The PDK used here is IHP SG13G2 with a modified .lib file: the timing, capacitance and power values were changed, while the .lef, .gds and wire RC files are unchanged. All results below are for the modified .lib, and differ from what the original PDK gives.

### config.mk
export PLATFORM = ihp-sg13g2
export DESIGN_NAME = demux_8x_deser
export DESIGN_NICKNAME = d
export VERILOG_FILES = /design/src/rtl/demux_8x_deser.sv
export SDC_FILE = /design/constraint.sdc
export NUM_CORES = 1
export LEC_CHECK = 0
export BUFFER_PORTS_ARGS = -buffer_cell sg13g2_buf_4
export CAP_MARGIN = 25
export CORE_UTILIZATION = 45
export CTS_CLUSTER_DIAMETER = 80
export DETAILED_ROUTE_END_ITERATION = 6
export HOLD_SLACK_MARGIN = 0.05
export LIB_FILES = /design/modified/sg13g2_stdcell_typ_1p20V_25C.lib
export PLACE_DENSITY_LB_ADDON = 0.3
export SETUP_SLACK_MARGIN = 0.3
export SYNTH_ARGS = -nofsm -noshare
export SYNTH_HDL_FRONTEND = slang
export SYNTH_SLANG_ARGS = --single-unit
export TNS_END_PERCENT = 10
### constraint.sdc
create_clock -name clk -period 2.44 [get_ports clk]
set_input_delay 0.244 -clock clk [delete_from_list [all_inputs] [get_ports clk]]
set_output_delay 0.244 -clock clk [all_outputs]
set_load 0.005 [all_outputs]
### src/rtl/demux_8x_deser.sv
// demux_8x_deser: 1-to-N deserializer that steers samples into slots of a
// parallel frame, with early termination (in_last) and zero fill.
module demux_8x_deser #(
  parameter int DATA_W = 12,
  parameter int N      = 8,
  parameter int CNT_W  = $clog2(N) + 1
) (
  input  logic                clk,
  input  logic                rst,
  input  logic                in_valid,
  input  logic [DATA_W-1:0]   in_data,
  input  logic                in_last,
  output logic                in_ready,
  output logic                out_valid,
  output logic [N*DATA_W-1:0] out_data,
  output logic [CNT_W-1:0]    out_count,
  input  logic                out_ready
);

  localparam int IDX_W = $clog2(N);
  localparam logic [0:0] S_FILL = 1'b0;
  localparam logic [0:0] S_HOLD = 1'b1;
  localparam logic [N-1:0] ONE = N'(1);

  logic [0:0]       state;
  logic [IDX_W-1:0] idx;
  logic             in_xfer;
  logic             done;
  logic [N-1:0]     wr_sel;
  logic [N-1:0]     clr_sel;

  assign out_valid = (state == S_HOLD);
  assign in_ready  = !rst && ((state == S_FILL) || out_ready);
  assign in_xfer   = in_valid && in_ready;

  // idx is always 0 in HOLD, so a restart sample lands in slot 0
  always_comb begin
    wr_sel  = '0;
    clr_sel = '0;
    done    = 1'b0;
    if (in_xfer) begin
      wr_sel = ONE << idx;
      done   = in_last || (idx == IDX_W'(N - 1));
      if (done)
        clr_sel = ~((wr_sel << 1) - ONE);
    end
  end

  always_ff @(posedge clk) begin
    if (rst) begin
      state     <= S_FILL;
      idx       <= '0;
      out_data  <= '0;
      out_count <= '0;
    end else begin
      for (int k = 0; k < N; k++) begin
        if (wr_sel[k])
          out_data[k*DATA_W +: DATA_W] <= in_data;
        else if (clr_sel[k])
          out_data[k*DATA_W +: DATA_W] <= '0;
      end
      if (in_xfer) begin
        if (done) begin
          state     <= S_HOLD;
          idx       <= '0;
          out_count <= CNT_W'(idx) + CNT_W'(1);
        end else begin
          state <= S_FILL;
          idx   <= idx + 1'b1;
        end
      end else if (out_valid && out_ready) begin
        state <= S_FILL;
      end
    end
  end

endmodule

### ihp-sg13g2_excerpts/config.mk
# From ihp-sg13g2/config.mk (excerpt)
# A value set with ?= is a default, which the design's own settings replace.
export DONT_USE_CELLS += \
sg13g2_lgcp_1 \
sg13g2_sighold \
sg13g2_slgcp_1 \
sg13g2_dfrbp_2
export CORE_MARGIN ?= 17.5
export PLACE_DENSITY ?= 0.65
export MIN_ROUTING_LAYER    ?= Metal2
export MAX_ROUTING_LAYER    ?= Metal5
### ihp-sg13g2_excerpts/tech.lef
# From ihp-sg13g2/lef/sg13g2_tech.lef (excerpt)
LAYER Metal1
  TYPE ROUTING ;
  DIRECTION HORIZONTAL ;
  PITCH 0.42 ;
  WIDTH 0.16 ;
END Metal1
LAYER Metal2
  TYPE ROUTING ;
  DIRECTION VERTICAL ;
  PITCH 0.48 ;
  WIDTH 0.20 ;
END Metal2
LAYER Metal3
  TYPE ROUTING ;
  DIRECTION HORIZONTAL ;
  PITCH 0.42 ;
  WIDTH 0.20 ;
END Metal3
LAYER Metal4
  TYPE ROUTING ;
  DIRECTION VERTICAL ;
  PITCH 0.48 ;
  WIDTH 0.20 ;
END Metal4
LAYER Metal5
  TYPE ROUTING ;
  DIRECTION HORIZONTAL ;
  PITCH 0.42 ;
  WIDTH 0.20 ;
END Metal5
# From ihp-sg13g2/lef/sg13g2_stdcell.lef (excerpt)
SITE CoreSite
  CLASS CORE ;
  SIZE 0.48 BY 3.78 ;
END CoreSite
### ihp-sg13g2_excerpts/setRC.tcl
# From ihp-sg13g2/setRC.tcl (excerpt)
# Resistance in kohm and capacitance in pF, per um of wire. Final timing uses extracted values instead.
set_layer_rc -layer Metal2 -resistance 2.53519E-03 -capacitance 1.69121E-04
set_layer_rc -layer Metal3 -resistance 1.54329E-03 -capacitance 1.82832E-04
set_layer_rc -layer Metal4 -resistance 6.31424E-04 -capacitance 1.66454E-04
set_layer_rc -layer Metal5 -resistance 6.84051E-04 -capacitance 8.57431E-05
set_wire_rc -signal -resistance 2.07259E-03 -capacitance 1.73072E-04
set_wire_rc -clock -resistance 2.48603E-03 -capacitance 1.44812E-04
### ihp-sg13g2_excerpts/modified/cells.lib
/* Modified .lib (not the original IHP SG13G2 values) */
/* An excerpt, not the whole library; the values are the modified ones that the flow read. It holds,
   for a selection of cell families, the type with the most instances after synthesis (run 1). Some
   cells of the worst setup path after layout (run 1) are included. Delay tables are given for some
   arcs of that path, cut to the rows and columns near its slews and loads. Where several tables fit
   an arc's edges, the slowest sets its delay; tables that set no delay on this path are left out.
   The other tables are samples, cut to their first index points. Everything else is left out. */
/* /design/modified/sg13g2_stdcell_typ_1p20V_25C.lib (modified) */
library (sg13g2_stdcell_typ_1p20V_25C) {
  delay_model : table_lookup;
  capacitive_load_unit (1,pf);
  leakage_power_unit : "1pW";
  time_unit : "1ns";
  voltage_unit : "1V";
  nom_voltage : 1.2;
  power_lut_template (POWER_7x7ds1) {
    variable_1 : input_transition_time;
    variable_2 : total_output_net_capacitance;
  }
  lu_table_template (TIMING_DELAY_7x7ds1) {
    variable_1 : input_net_transition;
    variable_2 : total_output_net_capacitance;
  }
  power_lut_template (passive_POWER_7x1ds1) {
    variable_1 : input_transition_time;
  }
  cell (sg13g2_a21o_1) {
    area : 12.7008;
    cell_leakage_power : 175.709;
    pin (X) {
      direction : "output";
      function : "((A1*A2)+B1)";
      timing () {
        related_pin : "A2";
        timing_sense : positive_unate;
        timing_type : combinational;
        when : "!B1";
        cell_fall (TIMING_DELAY_7x7ds1) {
          index_1 ("0.0186, 0.0966");
          index_2 ("0.001, 0.0234, 0.039");
          values ( \
            "0.140774, 0.231046, 0.281698", \
            "0.184526, 0.275719, 0.326284" \
          );
        }
      }
      internal_power () {
        related_pin : "B1";
        rise_power (POWER_7x7ds1) {
          index_1 ("0.0186, 0.0966");
          index_2 ("0.001, 0.0234, 0.039");
          values ( \
            "0.00779932, 0.00831863, 0.00832042", \
            "0.00735503, 0.00779576, 0.00796309" \
          );
        }
      }
    }
    pin (A1) {
      direction : "input";
      capacitance : 0.00356003;
    }
    pin (A2) {
      direction : "input";
      capacitance : 0.00367762;
    }
    pin (B1) {
      direction : "input";
      capacitance : 0.00344744;
    }
  }
  cell (sg13g2_a21oi_2) {
    area : 14.5152;
    pin (Y) {
      direction : "output";
      function : "!((A1*A2)+B1)";
      timing () {
        related_pin : "A1";
        timing_sense : negative_unate;
        timing_type : combinational;
        cell_fall (TIMING_DELAY_7x7ds1) {
          index_1 ("0.3294, 0.6408");
          index_2 ("0.001, 0.0468");
          values ( \
            "0.145527, 0.379214", \
            "0.190964, 0.501001" \
          );
        }
      }
    }
    pin (A1) {
      direction : "input";
      capacitance : 0.00761508;
    }
    pin (A2) {
      direction : "input";
      capacitance : 0.00796517;
    }
    pin (B1) {
      direction : "input";
      capacitance : 0.00738854;
    }
  }
  cell (sg13g2_and2_1) {
    area : 9.072;
    cell_leakage_power : 151.371;
    pin (X) {
      direction : "output";
      function : "(A*B)";
      timing () {
        related_pin : "A";
        timing_sense : positive_unate;
        timing_type : combinational;
        cell_rise (TIMING_DELAY_7x7ds1) {
          index_1 ("0.0186, 0.0966");
          index_2 ("0.001, 0.0234, 0.039");
          values ( \
            "0.113369, 0.23099, 0.305722", \
            "0.168413, 0.287699, 0.362301" \
          );
        }
      }
    }
    pin (A) {
      direction : "input";
      capacitance : 0.0030765;
    }
    pin (B) {
      direction : "input";
      capacitance : 0.00306871;
    }
  }
  cell (sg13g2_buf_2) {
    area : 9.072;
    cell_leakage_power : 283.21;
    pin (X) {
      direction : "output";
      function : "A";
    }
    pin (A) {
      direction : "input";
      capacitance : 0.00303834;
    }
  }
  cell (sg13g2_buf_8) {
    area : 23.5872;
    pin (X) {
      direction : "output";
      function : "A";
      timing () {
        related_pin : "A";
        timing_sense : positive_unate;
        timing_type : combinational;
        cell_fall (TIMING_DELAY_7x7ds1) {
          index_1 ("0.174, 0.3294");
          index_2 ("0.001, 0.1872, 0.312");
          values ( \
            "0.191154, 0.296597, 0.35136", \
            "0.245831, 0.358753, 0.413608" \
          );
        }
      }
    }
    pin (A) {
      direction : "input";
      capacitance : 0.0099363;
    }
  }
  cell (sg13g2_dfrbpq_1) {
    area : 48.9888;
    cell_leakage_power : 714.722;
    pin (Q) {
      direction : "output";
      function : "IQ";
      timing () {
        related_pin : "CLK";
        timing_sense : non_unate;
        timing_type : rising_edge;
        cell_fall (TIMING_DELAY_7x7ds1) {
          index_1 ("0.0186, 0.0966");
          index_2 ("0.001, 0.0234");
          values ( \
            "0.279256, 0.378504", \
            "0.347328, 0.446804" \
          );
        }
      }
    }
    pin (CLK) {
      direction : "input";
      capacitance : 0.00332362;
      internal_power () {
        rise_power (passive_POWER_7x1ds1) {
          index_1 ("0.0186, 0.0966");
          values ( \
            "0.0109363, 0.0105539" \
          );
        }
      }
    }
    pin (D) {
      direction : "input";
      capacitance : 0.00170354;
    }
    pin (RESET_B) {
      direction : "input";
      capacitance : 0.00610399;
    }
    ff (IQ,IQN) {
      clear : "RESET_B'";
      clocked_on : "CLK";
      next_state : "D";
    }
  }
  cell (sg13g2_inv_1) {
    area : 5.4432;
    cell_leakage_power : 65.5233;
    pin (Y) {
      direction : "output";
      function : "!(A)";
      timing () {
        related_pin : "A";
        timing_sense : negative_unate;
        timing_type : combinational;
        cell_rise (TIMING_DELAY_7x7ds1) {
          index_1 ("0.0186, 0.0966, 0.174");
          index_2 ("0.001, 0.0234, 0.039");
          values ( \
            "0.0304358, 0.125647, 0.189643", \
            "0.0589534, 0.188521, 0.255066", \
            "0.0731998, 0.238324, 0.312631" \
          );
        }
      }
    }
    pin (A) {
      direction : "input";
      capacitance : 0.00355564;
    }
  }
  cell (sg13g2_mux2_1) {
    area : 18.144;
    cell_leakage_power : 236.485;
    pin (X) {
      direction : "output";
      function : "(!S*A0)+(S*A1)";
      timing () {
        related_pin : "A0";
        timing_sense : positive_unate;
        timing_type : combinational;
        cell_rise (TIMING_DELAY_7x7ds1) {
          index_1 ("0.0186, 0.0966");
          index_2 ("0.001, 0.0234, 0.039");
          values ( \
            "0.12131, 0.229746, 0.297905", \
            "0.17584, 0.284787, 0.353095" \
          );
        }
      }
    }
    pin (A0) {
      direction : "input";
      capacitance : 0.00325324;
    }
    pin (A1) {
      direction : "input";
      capacitance : 0.00337499;
    }
    pin (S) {
      direction : "input";
      capacitance : 0.00590886;
    }
  }
  cell (sg13g2_nand3_1) {
    area : 9.072;
    cell_leakage_power : 98.5188;
    pin (Y) {
      direction : "output";
      function : "!(A*B*C)";
      timing () {
        related_pin : "A";
        timing_sense : negative_unate;
        timing_type : combinational;
        cell_rise (TIMING_DELAY_7x7ds1) {
          index_1 ("0.0186, 0.0966, 0.174");
          index_2 ("0.001, 0.0234, 0.039");
          values ( \
            "0.0343289, 0.119779, 0.177719", \
            "0.0660542, 0.177373, 0.237176", \
            "0.081797, 0.223141, 0.289835" \
          );
        }
      }
    }
    pin (A) {
      direction : "input";
      capacitance : 0.00325414;
    }
    pin (B) {
      direction : "input";
      capacitance : 0.00340072;
    }
    pin (C) {
      direction : "input";
      capacitance : 0.00336646;
    }
  }
  cell (sg13g2_nor2_1) {
    area : 7.2576;
    cell_leakage_power : 126.873;
    pin (Y) {
      direction : "output";
      function : "!(A+B)";
      internal_power () {
        related_pin : "B";
        rise_power (POWER_7x7ds1) {
          index_1 ("0.0186, 0.0966, 0.174");
          index_2 ("0.001, 0.0234");
          values ( \
            "0.00197527, 0.00234472", \
            "0.0019015, 0.00212074", \
            "0.00203776, 0.00210118" \
          );
        }
      }
    }
    pin (A) {
      direction : "input";
      capacitance : 0.00386166;
    }
    pin (B) {
      direction : "input";
      capacitance : 0.00370721;
    }
  }
  cell (sg13g2_nor2b_2) {
    area : 12.7008;
    pin (Y) {
      direction : "output";
      function : "!(A+!B_N)";
      timing () {
        related_pin : "B_N";
        timing_sense : positive_unate;
        timing_type : combinational;
        cell_fall (TIMING_DELAY_7x7ds1) {
          index_1 ("0.0966, 0.174, 0.3294");
          index_2 ("0.001, 0.0468");
          values ( \
            "0.154918, 0.243045", \
            "0.190649, 0.2808", \
            "0.242172, 0.336684" \
          );
        }
      }
    }
    pin (A) {
      direction : "input";
      capacitance : 0.007203;
    }
    pin (B_N) {
      direction : "input";
      capacitance : 0.0034042;
    }
  }
  cell (sg13g2_nor3_1) {
    area : 9.072;
    pin (Y) {
      direction : "output";
      function : "!(A+B+C)";
      timing () {
        related_pin : "B";
        timing_sense : negative_unate;
        timing_type : combinational;
        cell_rise (TIMING_DELAY_7x7ds1) {
          index_1 ("0.0186, 0.0966");
          index_2 ("0.001, 0.0234");
          values ( \
            "0.103427, 0.391739", \
            "0.1399, 0.433396" \
          );
        }
      }
    }
    pin (A) {
      direction : "input";
      capacitance : 0.00382394;
    }
    pin (B) {
      direction : "input";
      capacitance : 0.00383827;
    }
    pin (C) {
      direction : "input";
      capacitance : 0.00368143;
    }
  }
  cell (sg13g2_o21ai_1) {
    area : 9.072;
    cell_leakage_power : 110.177;
    pin (Y) {
      direction : "output";
      function : "!((A1+A2)*B1)";
      timing () {
        related_pin : "A1";
        timing_sense : negative_unate;
        timing_type : combinational;
        cell_rise (TIMING_DELAY_7x7ds1) {
          index_1 ("0.0186, 0.0966");
          index_2 ("0.001, 0.0234, 0.039");
          values ( \
            "0.0795414, 0.266116, 0.393871", \
            "0.113464, 0.304678, 0.43277" \
          );
        }
      }
    }
    pin (A1) {
      direction : "input";
      capacitance : 0.00310183;
    }
    pin (A2) {
      direction : "input";
      capacitance : 0.00307335;
    }
    pin (B1) {
      direction : "input";
      capacitance : 0.00295286;
    }
  }
  cell (sg13g2_or4_2) {
    area : 16.3296;
    cell_leakage_power : 142.871;
    pin (X) {
      direction : "output";
      function : "(A+B+C+D)";
      timing () {
        related_pin : "A";
        timing_sense : positive_unate;
        timing_type : combinational;
        cell_rise (TIMING_DELAY_7x7ds1) {
          index_1 ("0.0186, 0.0966");
          index_2 ("0.001, 0.0468");
          values ( \
            "0.121235, 0.239206", \
            "0.192034, 0.310395" \
          );
        }
      }
    }
    pin (A) {
      direction : "input";
      capacitance : 0.00326126;
    }
    pin (B) {
      direction : "input";
      capacitance : 0.00316882;
    }
    pin (C) {
      direction : "input";
      capacitance : 0.00312865;
    }
    pin (D) {
      direction : "input";
      capacitance : 0.00302014;
    }
  }
  cell (sg13g2_tiehi) {
    area : 7.2576;
    cell_leakage_power : 80.7119;
    pin (L_HI) {
      direction : "output";
      function : "1";
    }
  }
}
(results with the modified .lib)
[The excerpt's cells in the synthesized netlist (run 1)]
Instances and area
  dfrbpq_1: number 104, area 5094.8 sq um
  nor2_1: number 90, area 653.2 sq um
  a21o_1: number 84, area 1066.9 sq um
  o21ai_1: number 17, area 154.2 sq um
  nand3_1: number 16, area 145.2 sq um
  buf_2: number 11, area 99.8 sq um
  buf_8: number 5, area 117.9 sq um
  inv_1: number 5, area 27.2 sq um
  mux2_1: number 2, area 36.3 sq um
  nor2b_2: number 2, area 25.4 sq um
  and2_1: number 2, area 18.1 sq um
  or4_2: number 1, area 16.3 sq um
  nor3_1: number 1, area 9.1 sq um
  tiehi: number 1, area 7.3 sq um
  other types (15): number 65, area 615.1 sq um
  all cells: number 406, area 8086.8 sq um

[Worst setup path after layout (run 1), arc by arc]
With extracted wires. A load is pins plus wire; the timer also models wire resistance, so a delay can differ from the table's value at that load.
Launch
  kind: reg2reg
  launch clock arrival: 0.5847 ns
Arcs
  dfrbpq_1: timing arc CLK -> Q, edges rise -> fall, wire delay to the input 0.0000 ns, input slew 0.0712 ns, fanout 4, load capacitance 0.0185 pF, cell delay 0.4024 ns, arrival at the output 0.9871 ns
  nor2b_2: timing arc B_N -> Y, edges fall -> fall, wire delay to the input 0.0003 ns, input slew 0.1166 ns, fanout 6, load capacitance 0.0323 pF, cell delay 0.2246 ns, arrival at the output 1.2120 ns
  buf_1: timing arc A -> X, edges fall -> fall, wire delay to the input 0.0002 ns, input slew 0.0972 ns, fanout 2, load capacitance 0.0106 pF, cell delay 0.1679 ns, arrival at the output 1.3802 ns
  nor3_1: timing arc B -> Y, edges fall -> rise, wire delay to the input 0.0001 ns, input slew 0.0657 ns, fanout 2, load capacitance 0.0178 pF, cell delay 0.3437 ns, arrival at the output 1.7240 ns
  a21oi_2: timing arc A1 -> Y, edges rise -> fall, wire delay to the input 0.0002 ns, input slew 0.3684 ns, fanout 6, load capacitance 0.0446 pF, cell delay 0.3815 ns, arrival at the output 2.1057 ns
  buf_8: timing arc A -> X, edges fall -> fall, wire delay to the input 0.0016 ns, input slew 0.3037 ns, fanout 7, load capacitance 0.0389 pF, cell delay 0.2593 ns, arrival at the output 2.3666 ns
  a21o_1: timing arc A2 -> X, edges fall -> fall, wire delay to the input 0.0008 ns, input slew 0.0627 ns, fanout 1, load capacitance 0.0054 pF, cell delay 0.1834 ns, arrival at the output 2.5509 ns
At the end point
  data arrival time: 2.5509 ns
  data required time: 2.8250 ns
  slack: 0.2740 ns

(results with the modified .lib)
==> results of run 1 <==
==> worst min-delay path: stages <==
cell,delay (ns)
buf_4,0.09
nand2_2,0.16
o21ai_1,0.13
==> state kept, by name, summed over array words and instances (netlist names) <==
register	count
idx	3
out_valid	1
out_data	96
out_count	4
==> synthesized netlist by cell type <==
library cell  count  area, um2
a21o_1           84       1070
a21oi_1          12        109
a221oi_1          2       29.0
and2_1            2       18.1
and3_1            1       12.7
buf_1            10       72.6
buf_2            11       99.8
buf_4             1       14.5
buf_8             5        118
dfrbpq_1        104       5090
inv_1             5       27.2
mux2_1            2       36.3
mux2_2            1       20.0
nand2_1          13       94.3
nand2_2           5       54.4
nand2b_1          4       36.3
nand3_1          16        145
nand4_1           7       76.2
nor2_1           90        653
nor2_2            2       21.8
nor2b_1           3       27.2
nor2b_2           2       25.4
nor3_1            1       9.07
nor4_1            2       21.8
o21ai_1          17        154
or2_2             1       10.9
or4_1             1       14.5
or4_2             1       16.3
tiehi             1       7.26
==> metal layers <==
layer | wire length [um] | track usage, % | share of wire (%) | up-vias
Metal1 | - | - | - | 1910
Metal3 | 7950 | 13.6 | 44 | 69
Metal5 | 0 | 0 | 0 | -
Metal4 | 504 | 0.224 | 2.8 | 0
Metal2 | 9450 | 21.4 | 53 | 1604
==> area by class of cell <==
class	count	area, um2	area share [%]
Multi-Input combinational cell	269	2670	23.8
Tie cell	104	755	6.74
Clock inverter	8	43.5	0.389
Inverter	5	27.2	0.243
Timing Repair Buffer	176	2200	19.7
Clock buffer	17	392	3.50
Sequential cell	104	5100	45.6
==> kinds of logic after synthesis <==
kind of cell	synth area share [%]
AO/OA/AOI/OAI	16.8
buffers and inverters	4.11
multiplexers	0.696
flip-flops	63.0
AND/OR/NAND/NOR	15.3
other	0.0897
==> worst max path at each step <==
stage | to | slack, ns | cells after the start
2_1_floorplan | out_data[85] | 0.61 | 6
3_3_place_gp | out_data[31] | 0.28 | 5
3_5_place_dp | out_data[32] | 0.19 | 6
4_1_cts | out_data[79] | 0.26 | 5
5_1_grt | out_data[22] | 0.17 | 6
6_report | out_data[21] | 0.27 | 6
==> through the flow <==
stage | area (um2) | utilization, %
after global routing | 11200 | 63.4
after floorplan | 8830 | -
final | 11200 | 63.4
after detailed placement | 10700 | 60.4
after global placement | 10700 | 60.4
after CTS | 11200 | 63.2
==> report_power, final <==
part,internal [mW],switching [mW]
Sequential,2.28,0.00814
Clock,0.536,0.465
Combinational,0.0572,0.110
Total,2.87,0.584
==> what timing repair did <==
action                                  CTS  global route
setup buffers                             2             3
resized for setup                         6             4
hold endpoints to repair                  1             0
gates cloned                              0             0
endpoints found under the setup margin   44            74
hold buffers                              1             0
==> results by group, run 1 <==
Min path
  – HP Start: in_data[8]
  – Worst Hold End: out_data[8]
  – Class of the worst hold path: primary input to flop
  – Hold Path Cell Cnt: 3

Final layout
  – Synth-to-layout area growth: 38.4%
  – Layout cell share with drive strength beyond 1: 24.5%
  – Final net count: 694
  – Inserted Diodes: 0
  – Filler cells: 893
  – Commonest non-fill, non-tap cell in the layout: buf_4
  – Fin cells: 683
  – Most frequent cells in the layout: 123 x buf_4, 104 x tiehi, 101 x dfrbpq_1

STA
  – Max-fanout violation count: 1
  – Setup TNS: 0 ns
  – Fin crit period: 2.17 ns
  – Fin worst setup slack: 0.274 ns
  – Slew headroom: 82.4%
  – Clk_skew: 0.00813 ns
  – Worst Max-Slew Pin Slew: 0.441 ns
  – Period utilisation layout: 88.8%
  – Unrepaired setup endpoints after global routing: true
  – Finish-stage setup viols: 0
  – Fmax achieved: 462 MHz
  – Final Max Tran Viols: 0
  – Hold violation total from the final report: 0
  – Hold WS: 0.0992 ns

Setup path
  – WP buf/inv: 2
  – Setup slack, reg-to-reg: 0.27 ns
  – CP startpoint: out_valid
  – Reg2Reg Depth: 6
  – Worst EP arrival: 2.55 ns
  – CP cell instances: nor2b_2 -> buf_1 -> nor3_1 -> a21oi_2 -> buf_8 -> a21o_1
  – Setup crit start kind: flop
  – Crit path max-delay cell type: dfrbpq_1
  – RR Endpoint: out_data[21]
  – Critical path class: flop to flop
  – CP Data Required Time: 2.82 ns
  – R2R Path Start: out_valid
  – Critical path endpoint category: flop
  – Max incr delay on CP: 0.40 ns
  – Crit path max fanout: 7
  – CP top delay family: simple AND/OR/NAND/NOR gates

GRT
  – Pin count of the biggest net entering global routing: 17
  – Initial antenna violation count: 0
  – Grt total ovfl: 0
  – First-pass GRT wire length: 27200 um
  – Vias in the first global route: 3807
  – GRT Overall Usage: 8.60%

Synth
  – Sequential-to-total area share from yosys stat: 63.0%
  – Library cells used by synthesis: 29
  – Post-Syn Area: 8090 um2
  – Yosys warns: 1
  – FF+latch count, synth: 104
  – Post-Syn Area per Cell: 19.9 um2
  – Synth Instances: 406

Floorplan
  – Initial Util: 45.8%
  – Die H: 169 um
  – Num rows: 35
  – Ports: 119
  – Die Area: 28600 um2
  – Die width: 169 um
  – Core area: 17700 um2
  – TAP cells: 0

Placed design
  – PortBufs: 118
  – Dpl hpwl: 14200 um
  – Pre-CTS WS: 0.192 ns
  – Placed Cells: 652
  – GP Congestion: 0.521

Drt
  – Post-DRT Antenna Nets: 0
  – 1st-iter DRT viols: 199
  – Drt total wl: 17900 um
  – Drt pass-1 iters: 4
  – Remaining routing DRC violations: 0
  – Drt wl/cell: 26.2 um
  – Via count: 3583
  – Via/cell ratio: 5.25

Status
  – Status: finished, violations left
  – Failing checks: max-fanout violations

CTS
  – Clock-pin slew on the worst setup and hold paths: 0.07 ns
  – H-tree depth: 4
  – Clock insertion delay at the later pin of the skew report: 0.59 ns
  – Num CTS Buffers: 17
  – CTS tree: done
  – Clock Tree Root: buf_4
  – Clock Path Buffers: 2
  – Num Clock Sinks: 104

Flow run
  – MaxCap Viol Count: 0

Power and ir drop
  – Leak Pwr: 669 nW
  – Final Total Pwr: 3.46 mW
  – Cell Pwr Density: 309 nW/um2
  – Peak supply drop: 0.00448 V
No activity file was read; power rests on OpenSTA's default activity.
==> run 2: changes to the inputs <==
--- a/config.mk
+++ b/config.mk
@@ -12,8 +12,9 @@
 export DETAILED_ROUTE_END_ITERATION = 6
 export HOLD_SLACK_MARGIN = 0.05
 export LIB_FILES = /design/modified/sg13g2_stdcell_typ_1p20V_25C.lib
-export PLACE_DENSITY_LB_ADDON = 0.3
+export PLACE_DENSITY = 0.71
 export SETUP_SLACK_MARGIN = 0.3
+export SKIP_LAST_GASP = 1
 export SYNTH_ARGS = -nofsm -noshare
 export SYNTH_HDL_FRONTEND = slang
 export SYNTH_SLANG_ARGS = --single-unit
(results with the modified .lib)
==> run 2 against run 1 <==
Compared with the run above:
- total power rose by 0.18%
- clock skew fell by 0.0045 ns
- critical path depth did not move
- cell count fell by 0.44%
- worst setup slack improved by 0.063 ns
- the run still ends with max-fanout violations unresolved
==> results by group, run 2 (synthesized netlist as in run 1, its figures left out) <==
Status
  – Status: finished, violations left
  – Failing checks: max-fanout violations

STA
  – Max-fanout violation count: 1 (unchanged)
  – Slew headroom: 74.4% (-8.0 points)
  – Hold WS: 0.0785 ns (-0.0207 ns)
  – Fin crit period: 2.10 ns (-0.0626 ns)
  – Worst Max-Slew Pin Slew: 0.642 ns (+0.201 ns)
  – Fin worst setup slack: 0.337 ns (+0.0626 ns)
  – Hold violation total from the final report: 0 (unchanged)
  – Finish-stage setup viols: 0 (unchanged)
  – Unrepaired setup endpoints after global routing: true
  – Period utilisation layout: 86.2% (-2.6 points)
  – Setup TNS: 0 ns (unchanged)
  – Fmax achieved: 475 MHz (+3.0%)
  – Clk_skew: 0.00365 ns (-0.00449 ns)
  – Final Max Tran Viols: 0 (unchanged)

Setup path
  – Worst EP arrival: 2.50 ns (-0.05 ns)
  – Critical path depth in cells: 6 (unchanged)
  – Crit path max fanout: 8 (+1)
  – Reg2Reg Depth: 6 (unchanged)
  – CP Data Required Time: 2.84 ns (+0.02 ns)
  – CP cell instances: nand3_1 -> a221oi_1 -> buf_2 -> nor2_2 -> buf_1 -> a21o_1
  – Critical path class: flop to flop
  – Crit path max-delay cell type: dfrbpq_2
  – CP startpoint: idx[2]
  – CP top delay family: compound AO/OA/AOI/OAI gates
  – WP buf/inv: 2 (unchanged)
  – Setup slack, reg-to-reg: 0.34 ns (+0.06 ns)
  – Critical path endpoint: out_data[86]
  – RR Endpoint: out_data[86]
  – R2R Path Start: idx[2]
  – Max incr delay on CP: 0.47 ns (+0.07 ns)
  – Critical path endpoint category: flop
  – Setup crit start kind: flop

Flow run
  – MaxCap Viol Count: 0 (unchanged)

Power and ir drop
  – Cell Pwr Density: 310 nW/um2 (+0.28%)
  – Int Pwr: 2.87 mW (about the same)
  – Net Sw Frac: 17.1% (+0.22 points)
  – Net load switching power: 0.593 mW (+1.5%)
  – Clock Power Share: 29.2% (+0.2 points)
  – Peak supply drop: 0.00344 V (-23%)
  – Leak Pwr: 670 nW (+0.11%)
  – Comb pwr share: 4.7% (-0.2 points)
  – Sequential cell fraction of total power: 66.0% (-0.2 points)

Drt
  – Remaining routing DRC violations: 0 (unchanged)
  – Drt wl/cell: 26.3 um (+0.22%)
  – Drt pass-1 iters: 4 (unchanged)
  – 1st-iter DRT viols: 169 (-15%)
  – Via count: 3590 (+0.20%)
  – Via/cell ratio: 5.28 (+0.64%)
  – Post-DRT Antenna Nets: 0 (unchanged)
  – Drt total wl: 17900 um (-0.22%)

Floorplan
  – Die H: 169 um (unchanged)
  – Ports: 119 (unchanged)
  – Core area: 17700 um2 (unchanged)
  – Die width: 169 um (unchanged)
  – Initial Util: 45.8% (unchanged)
  – Num rows: 35 (unchanged)
  – TAP cells: 0 (unchanged)
  – Die Area: 28600 um2 (unchanged)

Final layout
  – Final net count: 691 (-0.43%)
  – Inserted Diodes: 0 (unchanged)
  – Top Registers: out_data (96), out_count (4), idx (3)
  – Biggest register: out_data
  – Layout cell share with drive strength beyond 1: 25.4% (+0.99 points)
  – Synth-to-layout area growth: 38.3% (about the same)
  – Max reg flops: 96 (unchanged)
  – Commonest non-fill, non-tap cell in the layout: buf_4
  – Post-Layout Inst Area: 11200 um2 (about the same)
  – Fin cells: 680 (-0.44%)
  – Most frequent cells in the layout: 122 x buf_4, 104 x tiehi, 100 x dfrbpq_1

GRT
  – First-pass GRT wire length: 27400 um (+0.74%)
  – Initial antenna violation count: 0 (unchanged)
  – Pin count of the biggest net entering global routing: 17 (unchanged)
  – Vias in the first global route: 3776 (-0.81%)
  – GRT Overall Usage: 8.69% (+0.087 points)
  – Grt total ovfl: 0 (unchanged)

Min path
  – HP Start: in_data[10]
  – Class of the worst hold path: primary input to flop

CTS
  – Num Clock Sinks: 104 (unchanged)
  – Clock Tree Root: buf_4
  – CTS tree: done
  – Clock insertion delay at the later pin of the skew report: 0.59 ns (about the same)
  – Num CTS Buffers: 17 (unchanged)
  – H-tree depth: 4 (unchanged)
  – Clock Path Buffers: 2 (unchanged)
  – Clock-pin slew on the worst setup and hold paths: 0.07 ns (about the same)

Placed design
  – Placed Cells: 640 (-1.8%)
  – GP Congestion: 0.545 (+4.5%)
  – PortBufs: 118 (unchanged)
  – Dpl hpwl: 13900 um (-1.9%)
  – Pre-CTS WS: 0.174 ns (-0.0176 ns)
  – Placed Area: 10500 um2 (-1.1%)
==> run 2: cell types whose count changed in the layout (fill, tap and decap cells not counted), sizes merged <==
| cell | before | now |
|---|---|---|
| buf | 192 | 189 |
==> run 2: layout make-up <==
| class | count | area [um2] |
|---|---|---|
| clock buffer | 17 | 392 |
| clock inverter | 8 | 43.5 |
| fill | 888 | 6470 |
| inverter | 5 | 27.2 |
| multi-input combinational | 269 | 2700 |
| sequential | 104 | 5100 |
| tie | 104 | 755 |
| timing repair buffer | 173 | 2160 |
==> run 2: how the worst min path moves through the flow <==
stage	to	slack [ns]	cells after the start
5_1_grt	out_data[8]	0.07	3
6_report	out_data[10]	0.08	3
4_1_cts	out_data[10]	0.06	3
2_1_floorplan	out_data[11]	0.48	2
3_5_place_dp	out_data[9]	0.51	2
3_3_place_gp	out_data[3]	0.50	2
==> run 2: timing repair <==
| item | in CTS | in global routing |
|---|---|---|
| gates cloned | 0 | 0 |
| resized for setup | 3 | 14 |
| hold buffers | 1 | 0 |
| endpoints found under the hold margin | 1 | 0 |
| pin swaps | 2 | 4 |
| setup buffers | 3 | 11 |
| endpoints found under the setup margin | 55 | 88 |
==> run 2: per-stage QoR <==
step	util, %	total power [mW]
detailed placement	59.7	2.49
CTS	62.5	3.47
global placement	59.7	2.49
finish	63.3	3.46
global route	63.3	3.56
floorplan	-	2.42
==> run 2: metal layers <==
metal	wire [um]	GRT usage [%]
Metal2	9740	22.6
Metal3	7850	13.2
Metal4	278	0
Metal5	0	0
==> run 2: worst register-to-register path: stages, from the launching register on <==
cell      delay, ns
dfrbpq_2       0.47
nand3_1        0.25
a221oi_1       0.31
buf_2          0.26
nor2_2         0.08
buf_1          0.29
a21o_1         0.24
==> run 2: power groups by stage <==
stage / clock network (mW) / registers, mW / logic, mW
2_1_floorplan: 0 / 2.33 / 0.0903
6_report: 1.01 / 2.29 / 0.164
3_3_place_gp: 0 / 2.33 / 0.152
4_1_cts: 1.03 / 2.28 / 0.157
3_5_place_dp: 0 / 2.33 / 0.154
5_1_grt: 1.10 / 2.28 / 0.182
